## config.mk

```make
export PLATFORM = ihp-sg13g2
export DESIGN_NAME = alu_req_sequencer
export DESIGN_NICKNAME = d
export VERILOG_FILES = /design/src/rtl/alu_pkg.sv /design/src/rtl/alu_rr_pick.sv /design/src/rtl/alu_req_sequencer.sv
export SDC_FILE = /design/constraint.sdc
export NUM_CORES = 1
export LEC_CHECK = 0
export BUFFER_PORTS_ARGS = -buffer_cell sg13g2_buf_2
export CORE_MARGIN = 30
export CORE_UTILIZATION = 35
export DETAILED_ROUTE_END_ITERATION = 16
export PLACE_DENSITY = 0.68
export REMOVE_ABC_BUFFERS = 1
export SLEW_MARGIN = 5
export SYNTH_ARGS = -nofsm -noshare
export SYNTH_HDL_FRONTEND = slang
export SYNTH_SLANG_ARGS = --single-unit
```

## constraint.sdc

```tcl
create_clock -name clk -period 1.6 [get_ports clk]
set_clock_uncertainty 0.15 [all_clocks]
set_input_delay 0.24 -clock clk [delete_from_list [all_inputs] [get_ports clk]]
set_output_delay 0.24 -clock clk [all_outputs]
set_load 0.01 [all_outputs]
```

## src/rtl/alu_pkg.sv

```systemverilog
// Shared ALU definitions: datapath width, opcode map, sequencer state type
// and the op-dependent hold latency helper.
package alu_pkg;

  localparam int unsigned ALU_W = 32;

  localparam logic [4:0] OP_ADD  = 5'd0;
  localparam logic [4:0] OP_SUB  = 5'd1;
  localparam logic [4:0] OP_MULT = 5'd2;
  localparam logic [4:0] OP_DIV  = 5'd3;
  localparam logic [4:0] OP_AND  = 5'd4;
  localparam logic [4:0] OP_OR   = 5'd5;
  localparam logic [4:0] OP_XOR  = 5'd6;
  localparam logic [4:0] OP_NOR  = 5'd7;
  localparam logic [4:0] OP_LT   = 5'd8;
  localparam logic [4:0] OP_EQ   = 5'd9;
  localparam logic [4:0] OP_NE   = 5'd10;
  localparam logic [4:0] OP_SHL  = 5'd11;
  localparam logic [4:0] OP_SHR  = 5'd12;
  localparam logic [4:0] OP_NOP  = 5'd13;

  typedef enum logic [1:0] {
    ST_IDLE = 2'd0,
    ST_BUSY = 2'd1,
    ST_DONE = 2'd2
  } alu_seq_state_t;

  // Number of cycles the ALU inputs are held before the result is captured.
  function automatic int unsigned op_latency(input logic [4:0] op,
                                             input int unsigned mul_lat,
                                             input int unsigned div_lat);
    if (op == OP_MULT) return mul_lat;
    if (op == OP_DIV)  return div_lat;
    return 1;
  endfunction

endpackage

```

## src/rtl/alu_rr_pick.sv

```systemverilog
// Two-way combinational grant. Default: round-robin against last_grant.
// With ALU_SEQ_FIXED_PRIO_EN defined, req0 always wins contention.
module alu_rr_pick
  import alu_pkg::*;
(
  input  logic [1:0] valid,
  input  logic       last_grant,
  output logic       grant_any,
  output logic       grant_id
);

`ifdef ALU_SEQ_FIXED_PRIO_EN
  logic unused_last;
  assign unused_last = last_grant;

  // Fixed priority: requester 1 wins only when requester 0 is idle.
  always_comb begin
    grant_any = |valid;
    grant_id  = ~valid[0];
  end
`else
  // Round-robin: on contention the requester not granted last time wins.
  always_comb begin
    grant_any = |valid;
    grant_id  = (valid == 2'b11) ? ~last_grant : valid[1];
  end
`endif

endmodule

```

## src/rtl/alu_req_sequencer.sv

```systemverilog
// Shares one ALU between two requesters: arbitrates, registers the winner's
// operands into the ALU inputs, holds them for an op-dependent latency and
// captures the result into a tagged response register.
// Build option: ALU_SEQ_FIXED_PRIO_EN selects fixed priority (req0 wins).
module alu_req_sequencer
  import alu_pkg::*;
#(
  parameter int unsigned MUL_LAT = 3,
  parameter int unsigned DIV_LAT = 8
) (
  input  logic                 clk,
  input  logic                 reset,
  input  logic [1:0]           req_valid,
  output logic [1:0]           req_ready,
  input  logic [9:0]           req_op,
  input  logic [1:0]           req_imm,
  input  logic [2*ALU_W-1:0]   req_a,
  input  logic [2*ALU_W-1:0]   req_b,
  input  logic [2*ALU_W-1:0]   req_ext,
  output logic [4:0]           alu_op,
  output logic                 alu_imm,
  output logic [ALU_W-1:0]     alu_a,
  output logic [ALU_W-1:0]     alu_b,
  output logic [ALU_W-1:0]     alu_ext,
  input  logic [ALU_W-1:0]     alu_result,
  input  logic                 alu_true,
  output logic                 rsp_valid,
  input  logic                 rsp_ready,
  output logic                 rsp_id,
  output logic [ALU_W-1:0]     rsp_result,
  output logic                 rsp_true
);

  localparam int unsigned MAX_LAT = (MUL_LAT > DIV_LAT) ? MUL_LAT : DIV_LAT;
  localparam int unsigned CNT_W   = $clog2(MAX_LAT + 1);

  alu_seq_state_t   state, state_next;
  logic [CNT_W-1:0] cnt;
  logic             cur_id;
  logic             last_grant;
  logic             grant_any, grant_id;
  logic             accept, capture;
  logic [4:0]       sel_op;
  logic             sel_imm;
  logic [ALU_W-1:0] sel_a, sel_b, sel_ext;
  logic [ALU_W-1:0] cap_result;
  logic             cap_true;

  alu_rr_pick u_pick (
    .valid      (req_valid),
    .last_grant (last_grant),
    .grant_any  (grant_any),
    .grant_id   (grant_id)
  );

  // Winner's request fields.
  always_comb begin
    sel_op  = grant_id ? req_op[9:5]             : req_op[4:0];
    sel_imm = grant_id ? req_imm[1]              : req_imm[0];
    sel_a   = grant_id ? req_a[2*ALU_W-1:ALU_W]  : req_a[ALU_W-1:0];
    sel_b   = grant_id ? req_b[2*ALU_W-1:ALU_W]  : req_b[ALU_W-1:0];
    sel_ext = grant_id ? req_ext[2*ALU_W-1:ALU_W] : req_ext[ALU_W-1:0];
  end

  // Result to capture: divide-by-zero and unsupported ops override the ALU.
  always_comb begin
    cap_result = alu_result;
    cap_true   = alu_true;
    if (alu_op == OP_DIV && alu_b == '0) begin
      cap_result = '1;
      cap_true   = 1'b0;
    end else if (alu_op >= OP_NOP) begin
      cap_result = '0;
      cap_true   = 1'b0;
    end
  end

  // Next-state, accept slot and request handshake.
  always_comb begin
    state_next = state;
    capture    = 1'b0;
    accept     = 1'b0;
    req_ready  = '0;
    unique case (state)
      ST_IDLE: accept = grant_any;
      ST_BUSY: begin
        if (cnt == CNT_W'(1)) begin
          capture    = 1'b1;
          state_next = ST_DONE;
        end
      end
      ST_DONE: begin
        if (rsp_ready) begin
          accept     = grant_any;
          state_next = ST_IDLE;
        end
      end
      default: state_next = ST_IDLE;
    endcase
    if (reset) accept = 1'b0;
    if (accept) begin
      state_next          = ST_BUSY;
      req_ready[grant_id] = 1'b1;
    end
  end

  // State register.
  always_ff @(posedge clk) begin
    if (reset) state <= ST_IDLE;
    else       state <= state_next;
  end

  // ALU input registers, hold counter and response register.
  always_ff @(posedge clk) begin
    if (reset) begin
      alu_op     <= '0;
      alu_imm    <= 1'b0;
      alu_a      <= '0;
      alu_b      <= '0;
      alu_ext    <= '0;
      cnt        <= '0;
      cur_id     <= 1'b0;
      rsp_valid  <= 1'b0;
      rsp_id     <= 1'b0;
      rsp_result <= '0;
      rsp_true   <= 1'b0;
    end else begin
      if (accept) begin
        alu_op  <= sel_op;
        alu_imm <= sel_imm;
        alu_a   <= sel_a;
        alu_b   <= sel_b;
        alu_ext <= sel_ext;
        cnt     <= CNT_W'(op_latency(sel_op, MUL_LAT, DIV_LAT));
        cur_id  <= grant_id;
      end else if (state == ST_BUSY) begin
        cnt <= cnt - CNT_W'(1);
      end
      if (capture) begin
        rsp_valid  <= 1'b1;
        rsp_id     <= cur_id;
        rsp_result <= cap_result;
        rsp_true   <= cap_true;
      end else if (state == ST_DONE && rsp_ready) begin
        rsp_valid <= 1'b0;
      end
    end
  end

`ifdef ALU_SEQ_FIXED_PRIO_EN
  assign last_grant = 1'b1;
`else
  // Round-robin history: remembers who was granted on the last accept.
  always_ff @(posedge clk) begin
    if (reset)       last_grant <= 1'b1;
    else if (accept) last_grant <= grant_id;
  end
`endif

endmodule

```

==> results of run 1 <==
-- stage by stage --
stage	instance area, um2	hold slack (ns)	setup TNS (ns)	utilization	std cells
6_report	22900	0.0149	0	0.593	1581
5_1_grt	22900	0.00475	-0.0157	0.593	1581
4_1_cts	22800	0.000709	-0.0407	0.590	1568
3_5_place_dp	18400	0.136	0	0.474	1327
3_3_place_gp	18400	0.133	0	0.474	1327
2_1_floorplan	13800	0.116	-195.51	-	832
-- layout make-up --
type / instances / area [um2]
Fill cell: 1947 / 15700
Multi-Input combinational cell: 536 / 5650
Timing Repair Buffer: 685 / 7520
Inverter: 6 / 32.7
Tie cell: 145 / 1050
Clock buffer: 49 / 1500
Sequential cell: 145 / 7110
Clock inverter: 15 / 81.6
-- worst register-to-register path: stages, from the launching register on --
cell and delay, ns:
dfrbpq_2 0.19, or2_1 0.15, nor3_2 0.11, buf_1 0.09, buf_1 0.10, buf_8 0.10, buf_1 0.15, buf_1 0.19
nand2_1 0.08, o21ai_1 0.05
-- state kept, by name, summed over array words and instances (netlist names) --
signal,flops
alu_a,32
alu_b,32
alu_ext,32
rsp_result,32
alu_op,5
cnt,4
state,2
alu_imm,1
cur_id,1
last_grant,1
rsp_id,1
rsp_true,1
rsp_valid,1
-- cell families after synthesis --
family / Yosys count
buf+inv: 73
mux: 52
other cells: 1
simple gates: 217
xor+xnor: 1
compound gates: 266
flops: 145
-- synth_stat cells (all sizes together), types with 6 or more instances --
master,number
nand2,166
inv,6
nor3,10
and2,6
a21oi,120
nor2,6
nor4,10
a22oi,51
mux2,52
o21ai,90
dfrbpq,145
buf,67
-- placed cells by master (no fill, tap or decap), types with 3 or more instances in the layout --
master	instances
a21o_1	3
a21oi_1	72
a21oi_2	48
a22oi_1	51
and2_1	5
and4_1	3
buf_1	93
buf_16	16
buf_2	398
buf_4	6
buf_8	44
dfrbpq_1	143
dlygate4sd3_1	177
inv_1	21
mux2_1	52
nand2_1	119
nand2_2	47
nand2b_1	3
nor2_1	6
nor3_1	8
nor4_1	10
o21ai_1	90
tiehi	145
-- worst min-delay path by stage --
| stage | startpoint | endpoint | slack, ns | cells after the start |
|---|---|---|---|---|
| 5_1_grt | req_op[9] | alu_op[4] | 0.005 | 4 |
| 2_1_floorplan | cur_id | rsp_id | 0.12 | 2 |
| 4_1_cts | req_a[0] | alu_a[0] | 0.0007 | 4 |
| 3_3_place_gp | alu_a[1] | alu_a[1] | 0.13 | 2 |
| 3_5_place_dp | alu_ext[28] | alu_ext[28] | 0.14 | 2 |
| 6_report | reset | state[1] | 0.01 | 3 |
-- power by group through the flow --
stage,registers [mW],logic [mW],clock network (mW)
floorplan,5.49,0.578,0
global placement,5.46,1.33,0
detailed placement,5.47,1.35,0
CTS,5.43,1.63,4.40
global route,5.45,1.81,4.57
finish,5.43,1.68,4.34
-- layer usage --
layer / track usage / vias up / wire length, um
Metal1: - / 4282 / -
Metal2: 0.221 / 3921 / 24400
Metal3: 0.164 / 247 / 23500
Metal4: 0.00537 / 0 / 2030
Metal5: 0 / - / 0
-- repair_timing --
item	CTS	global route
endpoints found under the setup margin	2	2
gates resized for setup	2	3
hold buffers	177	0
endpoints found under the hold margin	106	0
pin swaps	0	3
cloned	0	0
setup buffers	0	13
==> results.tsv, run 1 <==
stage	metric	value	unit
outcome	failing checks	fanout limit	
cts	CTS tree	built	
yosys	largest family of logic cells by synthesized area	compound AO/OA/AOI/OAI gates	
cts	clk slew on worst S/H paths	0.03	ns
yosys	Netlist cell types	33	
floorplan	Die W	257	um
setup_path	worst path bufs/invs	2	
sta	Final Hold Viols	0	
setup_path	critical path's top delay family	simple AND/OR/NAND/NOR gates	
route	Wirelength per Cell	31.6	um
sta	setup ws final	0.0621	ns
route	DR iter-0 viols	506	
yosys	leading area contributor after synthesis	dfrbpq_1	
global_routing	GR Overflow Total	0	
cells_and_area	Diodes inserted	0	
place	placer's final routability congestion estimate	0.622	
setup_path	Critical Path AT	1.15	ns
global_routing	initial antenna violation count	0	
power	Tot Pwr	11.4	mW
floorplan	die area	66100	um2
setup_path	CP Capture Type	output port	
sta	period utilisation layout	0.961	
route	detailed-route wire length	49900	um
yosys	register area share after synthesis	0.522	
yosys	synthesized area per cell	18.0	um2
setup_path	critical path class	reg -> out	
route	iteration count of the initial detailed-routing pass	4	
yosys	post-synthesis xor/xnor area fraction	0.00107	
sta	max-fanout violation count	1	
cts	H-tree levels	5	
cells_and_area	layout cell share with drive strength beyond 1	0.357	
yosys	Compound-Gate Fraction of Synth Area	0.205	
route	DRC	0	
power	pwr/cell area	499	nW/um2
sta	Setup Viol. Count Final	0	
setup_path	CP required	1.21	ns
setup_path	CP peak stage delay	0.19	ns
setup_path	r2r setup slk	0.12	ns
cts	clk buf depth	3	
floorplan	die height	257	um
global_routing	pin count of the biggest net entering global routing	17	
yosys	synth warn	1	
cts	total CTS buffers	49	
setup_path	R2R depth	9	
power	Clk pwr share	0.379	
yosys	simple-gate area share of the yosys netlist	0.139	
global_routing	GRT Util Overall	0.0960	
cells_and_area	nets@finish	1810	
run	max-cap viol count	0	
yosys	post-synthesis mux area share	0.0693	
setup_path	R2R Path End	alu_a[6]	
yosys	top_reg_cell synth	dfrbpq_1	
worst_hold_path	Hold Path Class	in -> reg	
setup_path	most used cell, CP	buf_8	
place	worst slack, placed	0.0762	ns
power	share of power burned in registers	0.474	
cts	clock latency on the worst-skew pair	0.36	ns
floorplan	IO Pins	381	
sta	min cycle time layout	1.54	ns
place	HPWL Detailed	36500	um
setup_path	Worst R2R Start	state[0]	
power	combinational power share	0.147	
global_routing	first-pass GRT wire length	70000	um
setup_path	crit path launch	state[0]	
cts	root buf cell	buf_8	
sta	FMAX	650	MHz
floorplan	row count	52	
yosys	synthesized cell area	13600	um2
place	IO buf count	380	
setup_path	CP startpoint kind	flop	
global_routing	vias in the first global route	8888	
outcome	status	finished, violations left	
yosys	synth top area cells	dfrbpq_1 52%, mux2_1 6.9%, nand2_1 6.3%	
power	switching portion of total power	0.199	
yosys	Yosys top cell area share	0.522	
setup_path	critical path endpoint	req_ready[0]	
power	Pint	9.17	mW
sta	Slew Limit Fails	0	
power	Lkg Pwr	1200	nW
floorplan	Tapcells	0	
route	DR vias/cell	5.34	
cts	clock sinks	145	
cells_and_area	area grow syn2layout	68.6	%
yosys	Syn Inst Count	755	
route	detailed-route via count	8450	
route	ANT nets after route	0	
sta	Slew @ Worst Pin	0.266	ns
power	P_sw	2.27	mW
floorplan	CORE AREA	38700	um2
setup_path	Crit-path slowest cell	dfrbpq_2	
sta	Worst slew margin	0.894	
yosys	#FFs+latches synth	145	
floorplan	Initial Utilization	0.352	
power	worst vdd ir	13.2	mV
setup_path	Crit path depth	5	
setup_path	worst-path fanout max	5	
setup_path	worst-path cell chain	or2_1 > nor3_2 > and2_2 > buf_8 > buf_8	
Power figures use the tool's default switching activity.
==> run 2: changes to the inputs <==
--- a/config.mk
+++ b/config.mk
@@ -8,10 +8,11 @@
 export BUFFER_PORTS_ARGS = -buffer_cell sg13g2_buf_2
 export CORE_MARGIN = 30
 export CORE_UTILIZATION = 35
+export CTS_BUF_LIST = sg13g2_buf_8
 export DETAILED_ROUTE_END_ITERATION = 16
 export PLACE_DENSITY = 0.68
 export REMOVE_ABC_BUFFERS = 1
-export SLEW_MARGIN = 5
+export SLEW_MARGIN = 0
 export SYNTH_ARGS = -nofsm -noshare
 export SYNTH_HDL_FRONTEND = slang
 export SYNTH_SLANG_ARGS = --single-unit
==> run 2 against run 1 <==
The run still ends with fanout limit unresolved. Clock power down 19%. Count of clock-buffer cells in the layout unchanged. Final cell count down 5.6%. Setup slack better by 0.021 ns. Power down 8.6%. Via count down 6.1%. Global-route usage down 0.47 points. Sequential power about the same. Die area unchanged. Largest power group unchanged.
==> results.tsv, run 2 (synthesis gave the netlist of run 1 again) <==
stage	metric	value	unit
place	Placed Area	18400	um2
cts	CTS tree	built	
cts	clk slew on worst S/H paths	0.03	ns
global_routing	GR Overflow Total	0	
cts	H-tree levels	5	
power	Pint	8.34	mW
cts	clk buf depth	3	
sta	Slew @ Worst Pin	0.278	ns
route	Wirelength per Cell	31.5	um
power	P_sw	2.12	mW
cells_and_area	Finished Cell Area	21200	um2
cts	root buf cell	buf_8	
cells_and_area	nets@finish	1721	
cells_and_area	layout cell share with drive strength beyond 1	0.379	
power	worst vdd ir	13.4	mV
place	HPWL Detailed	36500	um
route	Metal3 WL	22900	um
global_routing	initial antenna violation count	0	
cells_and_area	commonest non-fill, non-tap cell in the layout	buf_2	
run	max-cap viol count	0	
sta	setup TNS	0	ns
worst_hold_path	Hold Path Class	in -> reg	
sta	period utilisation layout	0.948	
route	WL Metal4	1060	um
setup_path	CP startpoint kind	flop	
worst_hold_path	hold path cells	3	
cells_and_area	area grow syn2layout	56.0	%
setup_path	R2R depth	5	
sta	setup ws final	0.0829	ns
setup_path	worst-path fanout max	8	
cells_and_area	commonest non-fill, non-tap cells in the layout	399 x buf_2, 145 x tiehi, 143 x dfrbpq_1, 119 x nand2_1, 99 x dlygate4sd3_1	
route	DR iter-0 viols	448	
sta	min cycle time layout	1.52	ns
cts	total CTS buffers	49	
floorplan	CORE AREA	38700	um2
power	share of power burned in registers	0.519	
sta	max-fanout violation count	1	
sta	Worst slew margin	0.889	
route	DRC	0	
place	placer's final routability congestion estimate	0.622	
sta	FMAX	659	MHz
floorplan	die area	66100	um2
floorplan	Tapcells	0	
route	detailed-route wire length	47000	um
sta	Final Hold Viols	0	
setup_path	CP Capture Type	output port	
floorplan	row count	52	
cts	clock latency on the worst-skew pair	0.30	ns
floorplan	Die W	257	um
floorplan	Initial Utilization	0.352	
worst_hold_path	min-delay src	alu_result[0]	
cts	clock sinks	145	
cells_and_area	Diodes inserted	0	
global_routing	first-pass GRT wire length	66400	um
place	worst slack, placed	0.0762	ns
power	switching portion of total power	0.203	
global_routing	pin count of the biggest net entering global routing	17	
sta	Setup Viol. Count Final	0	
global_routing	GRT Util Overall	0.0914	
setup_path	R2R Path End	alu_b[31]	
outcome	status	finished, violations left	
power	combinational power share	0.146	
sta	RSZ-0062 raised after global routing	no	
route	detailed-route via count	7936	
worst_hold_path	Hold EP	rsp_result[0]	
power	Clk pwr share	0.335	
sta	Slew Limit Fails	0	
floorplan	IO Pins	381	
setup_path	Critical Path AT	1.13	ns
route	ANT nets after route	0	
place	IO buf count	380	
route	DR vias/cell	5.32	
route	iteration count of the initial detailed-routing pass	5	
cells_and_area	Final Util	0.549	
power	Tot Pwr	10.5	mW
power	pwr/cell area	493	nW/um2
floorplan	die height	257	um
power	Lkg Pwr	1260	nW
setup_path	critical path class	reg -> out	
outcome	failing checks	fanout limit	
setup_path	Worst R2R Start	state[0]	
route	DRT Metal2 WL	23000	um
setup_path	r2r setup slk	0.12	ns
setup_path	CP required	1.21	ns
global_routing	vias in the first global route	8369	
## run 2: critical path, stage by stage (launching register included)
cell and delay, ns:
dfrbpq_2 0.20, or2_1 0.15, nor3_2 0.10, and2_2 0.17, buf_8 0.11, buf_2 0.09
## run 2: metrics by stage
| stage | hold slack [ns] | cells |
|---|---|---|
| detailed placement | 0.136 | 1327 |
| CTS | 0.000181 | 1490 |
| global route | 0.00299 | 1492 |
| floorplan | 0.116 | 832 |
| global placement | 0.133 | 1327 |
| finish | 0.0191 | 1492 |
## run 2: worst max-delay path by stage
| stage | from | end | slack, ns | cells past startpoint |
|---|---|---|---|---|
| final | state[0] | req_ready[0] | 0.08 | 5 |
| after global routing | state[0] | req_ready[0] | 0.002 | 5 |
| after CTS | state[0] | req_ready[0] | 0.004 | 5 |
| after detailed placement | reset | alu_a[31] | 0.08 | 7 |
| after global placement | reset | alu_ext[21] | 0.09 | 7 |
| after floorplan | req_valid[0] | alu_a[10] | -2.64 | 5 |
## run 2: layer usage
metal   share of wire  global-route usage  vias to the layer above
Metal1              -                   -                     4103
Metal2           0.49               0.210                     3648
Metal3           0.49               0.159                      181
Metal4          0.023             0.00144                        4
Metal5        0.00049                   0                        -
## run 2: cell type report
cell class,count,area [um2]
repair buffers,596,6150
tie cells,145,1050
fillers,2123,17500
inverters,6,32.7
flip-flops and latches,145,7110
clock buffers,49,1160
clock inverters,15,81.6
multi-input cells,536,5650
## run 2: power by group through the flow
stage / Combinational, mW / Sequential, mW / Clock (mW)
after floorplan: 0.578 / 5.49 / 0
after global placement: 1.33 / 5.46 / 0
after detailed placement: 1.35 / 5.47 / 0
after CTS: 1.51 / 5.43 / 3.55
after global routing: 1.66 / 5.45 / 3.73
final: 1.53 / 5.43 / 3.50
## run 2: repair_timing
action,in CTS,in global routing
setup buffers,0,2
hold endpoints to repair,71,0
hold buffers,99,0
endpoints found under the setup margin,2,1
pin swaps,0,2
resized for setup,2,2
==> run 3: changes to the inputs <==
--- a/config.mk
+++ b/config.mk
@@ -15,4 +15,5 @@
 export SLEW_MARGIN = 0
 export SYNTH_ARGS = -nofsm -noshare
 export SYNTH_HDL_FRONTEND = slang
+export SYNTH_HIERARCHICAL = 1
 export SYNTH_SLANG_ARGS = --single-unit
==> run 3 against run 2 <==
The run still ends with fanout limit unresolved. Synthesized cell count grew 6.0%. Setup slack lost 0.010 ns. Routed wire length shrank 7.5%. Sequential power up 3%. Largest cell class unchanged. Highest routed layer unchanged.
==> results.tsv, run 3 <==
stage	metric	value	unit
global_routing	first-pass GRT wire length	61800	um
setup_path	Crit-path slowest cell	dlygate4sd3_1	
cts	total CTS buffers	49	
route	Wirelength per Cell	29.6	um
cells_and_area	multi-input combinational cell area	5780	um2
global_routing	initial antenna violation count	0	
floorplan	CORE AREA	39000	um2
outcome	status	finished, violations left	
sta	setup TNS	0	ns
route	Metal3 WL	21100	um
route	DR iter-0 viols	306	
setup_path	critical path's top delay family	buffers and inverters	
yosys	Netlist cell types	32	
cts	clk buf depth	3	
yosys	leading area contributor after synthesis	dfrbpq_1	
yosys	synth top area cells	dfrbpq_1 51%, mux2_1 13%, nor2_1 11%	
sta	min cycle time layout	1.53	ns
floorplan	Die W	259	um
setup_path	r2r setup slk	0.14	ns
cells_and_area	final cell count without fillers	1468	
setup_path	CP Capture Type	output port	
global_routing	GR Overflow Total	0	
place	Cell Count Post-Placement	1382	
sta	Setup Viol. Count Final	0	
floorplan	die height	259	um
yosys	synthesized area per cell	17.3	um2
sta	max-fanout violation count	1	
cells_and_area	commonest non-fill, non-tap cell in the layout	buf_2	
route	top sig layer	Metal5	
power	pwr/cell area	533	nW/um2
floorplan	die area	66900	um2
yosys	Syn Inst Count	800	
power	Tot Pwr	10.9	mW
setup_path	Worst R2R Start	alu_op[0]	
power	Lkg Pwr	1290	nW
cells_and_area	layout cell share with drive strength beyond 1	0.333	
yosys	most common cell in the netlist	nor2_1	
sta	Worst slew margin	0.914	
cells_and_area	FF/Latch Area	7100	um2
global_routing	pin count of the biggest net entering global routing	17	
setup_path	worst-path fanout max	8	
sta	Slew Limit Fails	0	
sta	Slew @ Worst Pin	0.215	ns
cts	clock sinks	145	
route	DRC	0	
sta	RSZ-0062 raised after global routing	no	
sta	Final Hold Viols	0	
route	detailed-route wire length	43400	um
run	max-cap viol count	0	
place	placer's final routability congestion estimate	0.629	
cells_and_area	commonest non-fill, non-tap cells in the layout	404 x buf_2, 209 x nor2_1, 145 x dfrbpq_1, 145 x tiehi, 108 x nor3_1	
global_routing	GRT Util Overall	0.0841	
place	IO buf count	380	
worst_hold_path	hold path cells	3	
place	HPWL Detailed	36900	um
cells_and_area	nets@finish	1697	
setup_path	R2R Path End	rsp_result[12]	
route	iteration count of the initial detailed-routing pass	4	
power	worst vdd ir	7.76	mV
setup_path	worst path bufs/invs	4	
route	WL Metal4	398	um
floorplan	row count	52	
floorplan	IO Pins	381	
cells_and_area	Filler Cells Inserted	2250	
worst_hold_path	Hold EP	rsp_result[25]	
cts	H-tree levels	5	
floorplan	Initial Utilization	0.355	
cts	CTS tree	built	
cts	root buf cell	buf_8	
yosys	#FFs+latches synth	145	
yosys	Post-synth top cells	209 x nor2_1, 145 x dfrbpq_1, 109 x nor3_1, 102 x mux2_1, 43 x a21oi_1	
setup_path	CP required	1.21	ns
outcome	failing checks	fanout limit	
setup_path	CP peak stage delay	0.36	ns
worst_hold_path	min-delay src	alu_result[25]	
cells_and_area	Diodes inserted	0	
setup_path	Crit path depth	5	
cells_and_area	area grow syn2layout	47.4	%
global_routing	vias in the first global route	8265	
route	DR vias/cell	5.08	
setup_path	CP startpoint kind	input port	
cts	clock latency on the worst-skew pair	0.30	ns
yosys	synthesized cell area	13800	um2
place	worst slack, placed	0.0543	ns
sta	period utilisation layout	0.954	
setup_path	Critical Path AT	1.14	ns
yosys	top_reg_cell synth	dfrbpq_1	
route	detailed-route via count	7464	
route	DRT Metal2 WL	21900	um
yosys	register area share after synthesis	0.514	
yosys	synth warn	4	
setup_path	worst-path cell chain	dlygate4sd3_1 > buf_2 > buf_2 > nor3_2 > buf_2	
worst_hold_path	Hold Path Class	in -> reg	
setup_path	R2R depth	7	
route	ANT nets after route	0	
floorplan	Tapcells	0	
cts	clk slew on worst S/H paths	0.03	ns
setup_path	critical path class	in -> out	
sta	FMAX	655	MHz
yosys	Yosys top cell area share	0.514	
setup_path	most used cell, CP	buf_2	
sta	setup ws final	0.0728	ns
run 3: cell types whose count changed after synthesis, moves of 30 or more:
cell / previous run / this run
nand2_1: 119 / 10
a22oi_1: 51 / 1
nor2_1: 6 / 209
a21oi_2: 48 / 1
nor3_1: 9 / 109
mux2_1: 52 / 102
inv_1: 6 / 38
o21ai_1: 90 / 6
nand2_2: 47 / 0
a221oi_1: 2 / 32
run 3: worst max-delay path by stage:
stage / start / slack (ns) / endpoint
after floorplan: req_valid[1] / -3.04 / cnt[3]
after global placement: alu_b[4] / 0.08 / rsp_result[26]
after detailed placement: req_valid[0] / 0.05 / req_ready[0]
after CTS: last_grant / 0.008 / req_ready[0]
after global routing: last_grant / 0.002 / req_ready[0]
final: reset / 0.07 / req_ready[0]
run 3: final cells by class:
| class | instances | area share |
|---|---|---|
| flip-flops and latches | 145 | 0.349 |
| clock inverters | 15 | 0.00401 |
| inverters | 39 | 0.0105 |
| repair buffers | 528 | 0.245 |
| tie cells | 145 | 0.0517 |
| multi-input cells | 547 | 0.284 |
| clock buffers | 49 | 0.0567 |
run 3: tightest hold or removal path: stages:
cell and delay, ns:
buf_2 0.06, a21oi_1 0.07, a221oi_1 0.07
run 3: layer usage:
metal   GRT usage  vias up
Metal1          -     4034
Metal2      0.194     3356
Metal3      0.147       72
Metal4          0        2
Metal5          0        -
run 3: through the flow:
stage                     cell area [um2]   util  hold WS [ns]
final                               20400  0.523        0.0220
after CTS                           20300  0.522      0.000149
after global routing                20400  0.523       0.00102
after global placement              18700  0.481         0.127
after floorplan                     14100      -         0.116
after detailed placement            18700  0.481         0.141
run 3: cell families after synthesis:
group | synth area share
AND/OR/NAND/NOR | 0.212
flip-flops | 0.514
buffers and inverters | 0.0704
multiplexers | 0.134
AO/OA/AOI/OAI | 0.0676
XOR/XNOR | 0.00105
other | 0.000525
run 3: where the power goes:
part / switching, mW / total (mW) / internal (mW)
clock: 1.19 / 3.46 / 2.27
combinational: 0.928 / 1.83 / 0.903
sequential: 0.157 / 5.57 / 5.42
total: 2.28 / 10.9 / 8.59
run 3: repair_timing:
item / in CTS / in global routing
pin swaps: 0 / 1
hold buffers: 21 / 0
setup buffers: 0 / 1
setup endpoints to repair: 1 / 27
endpoints found under the hold margin: 21 / 0
gates resized for setup: 2 / 8
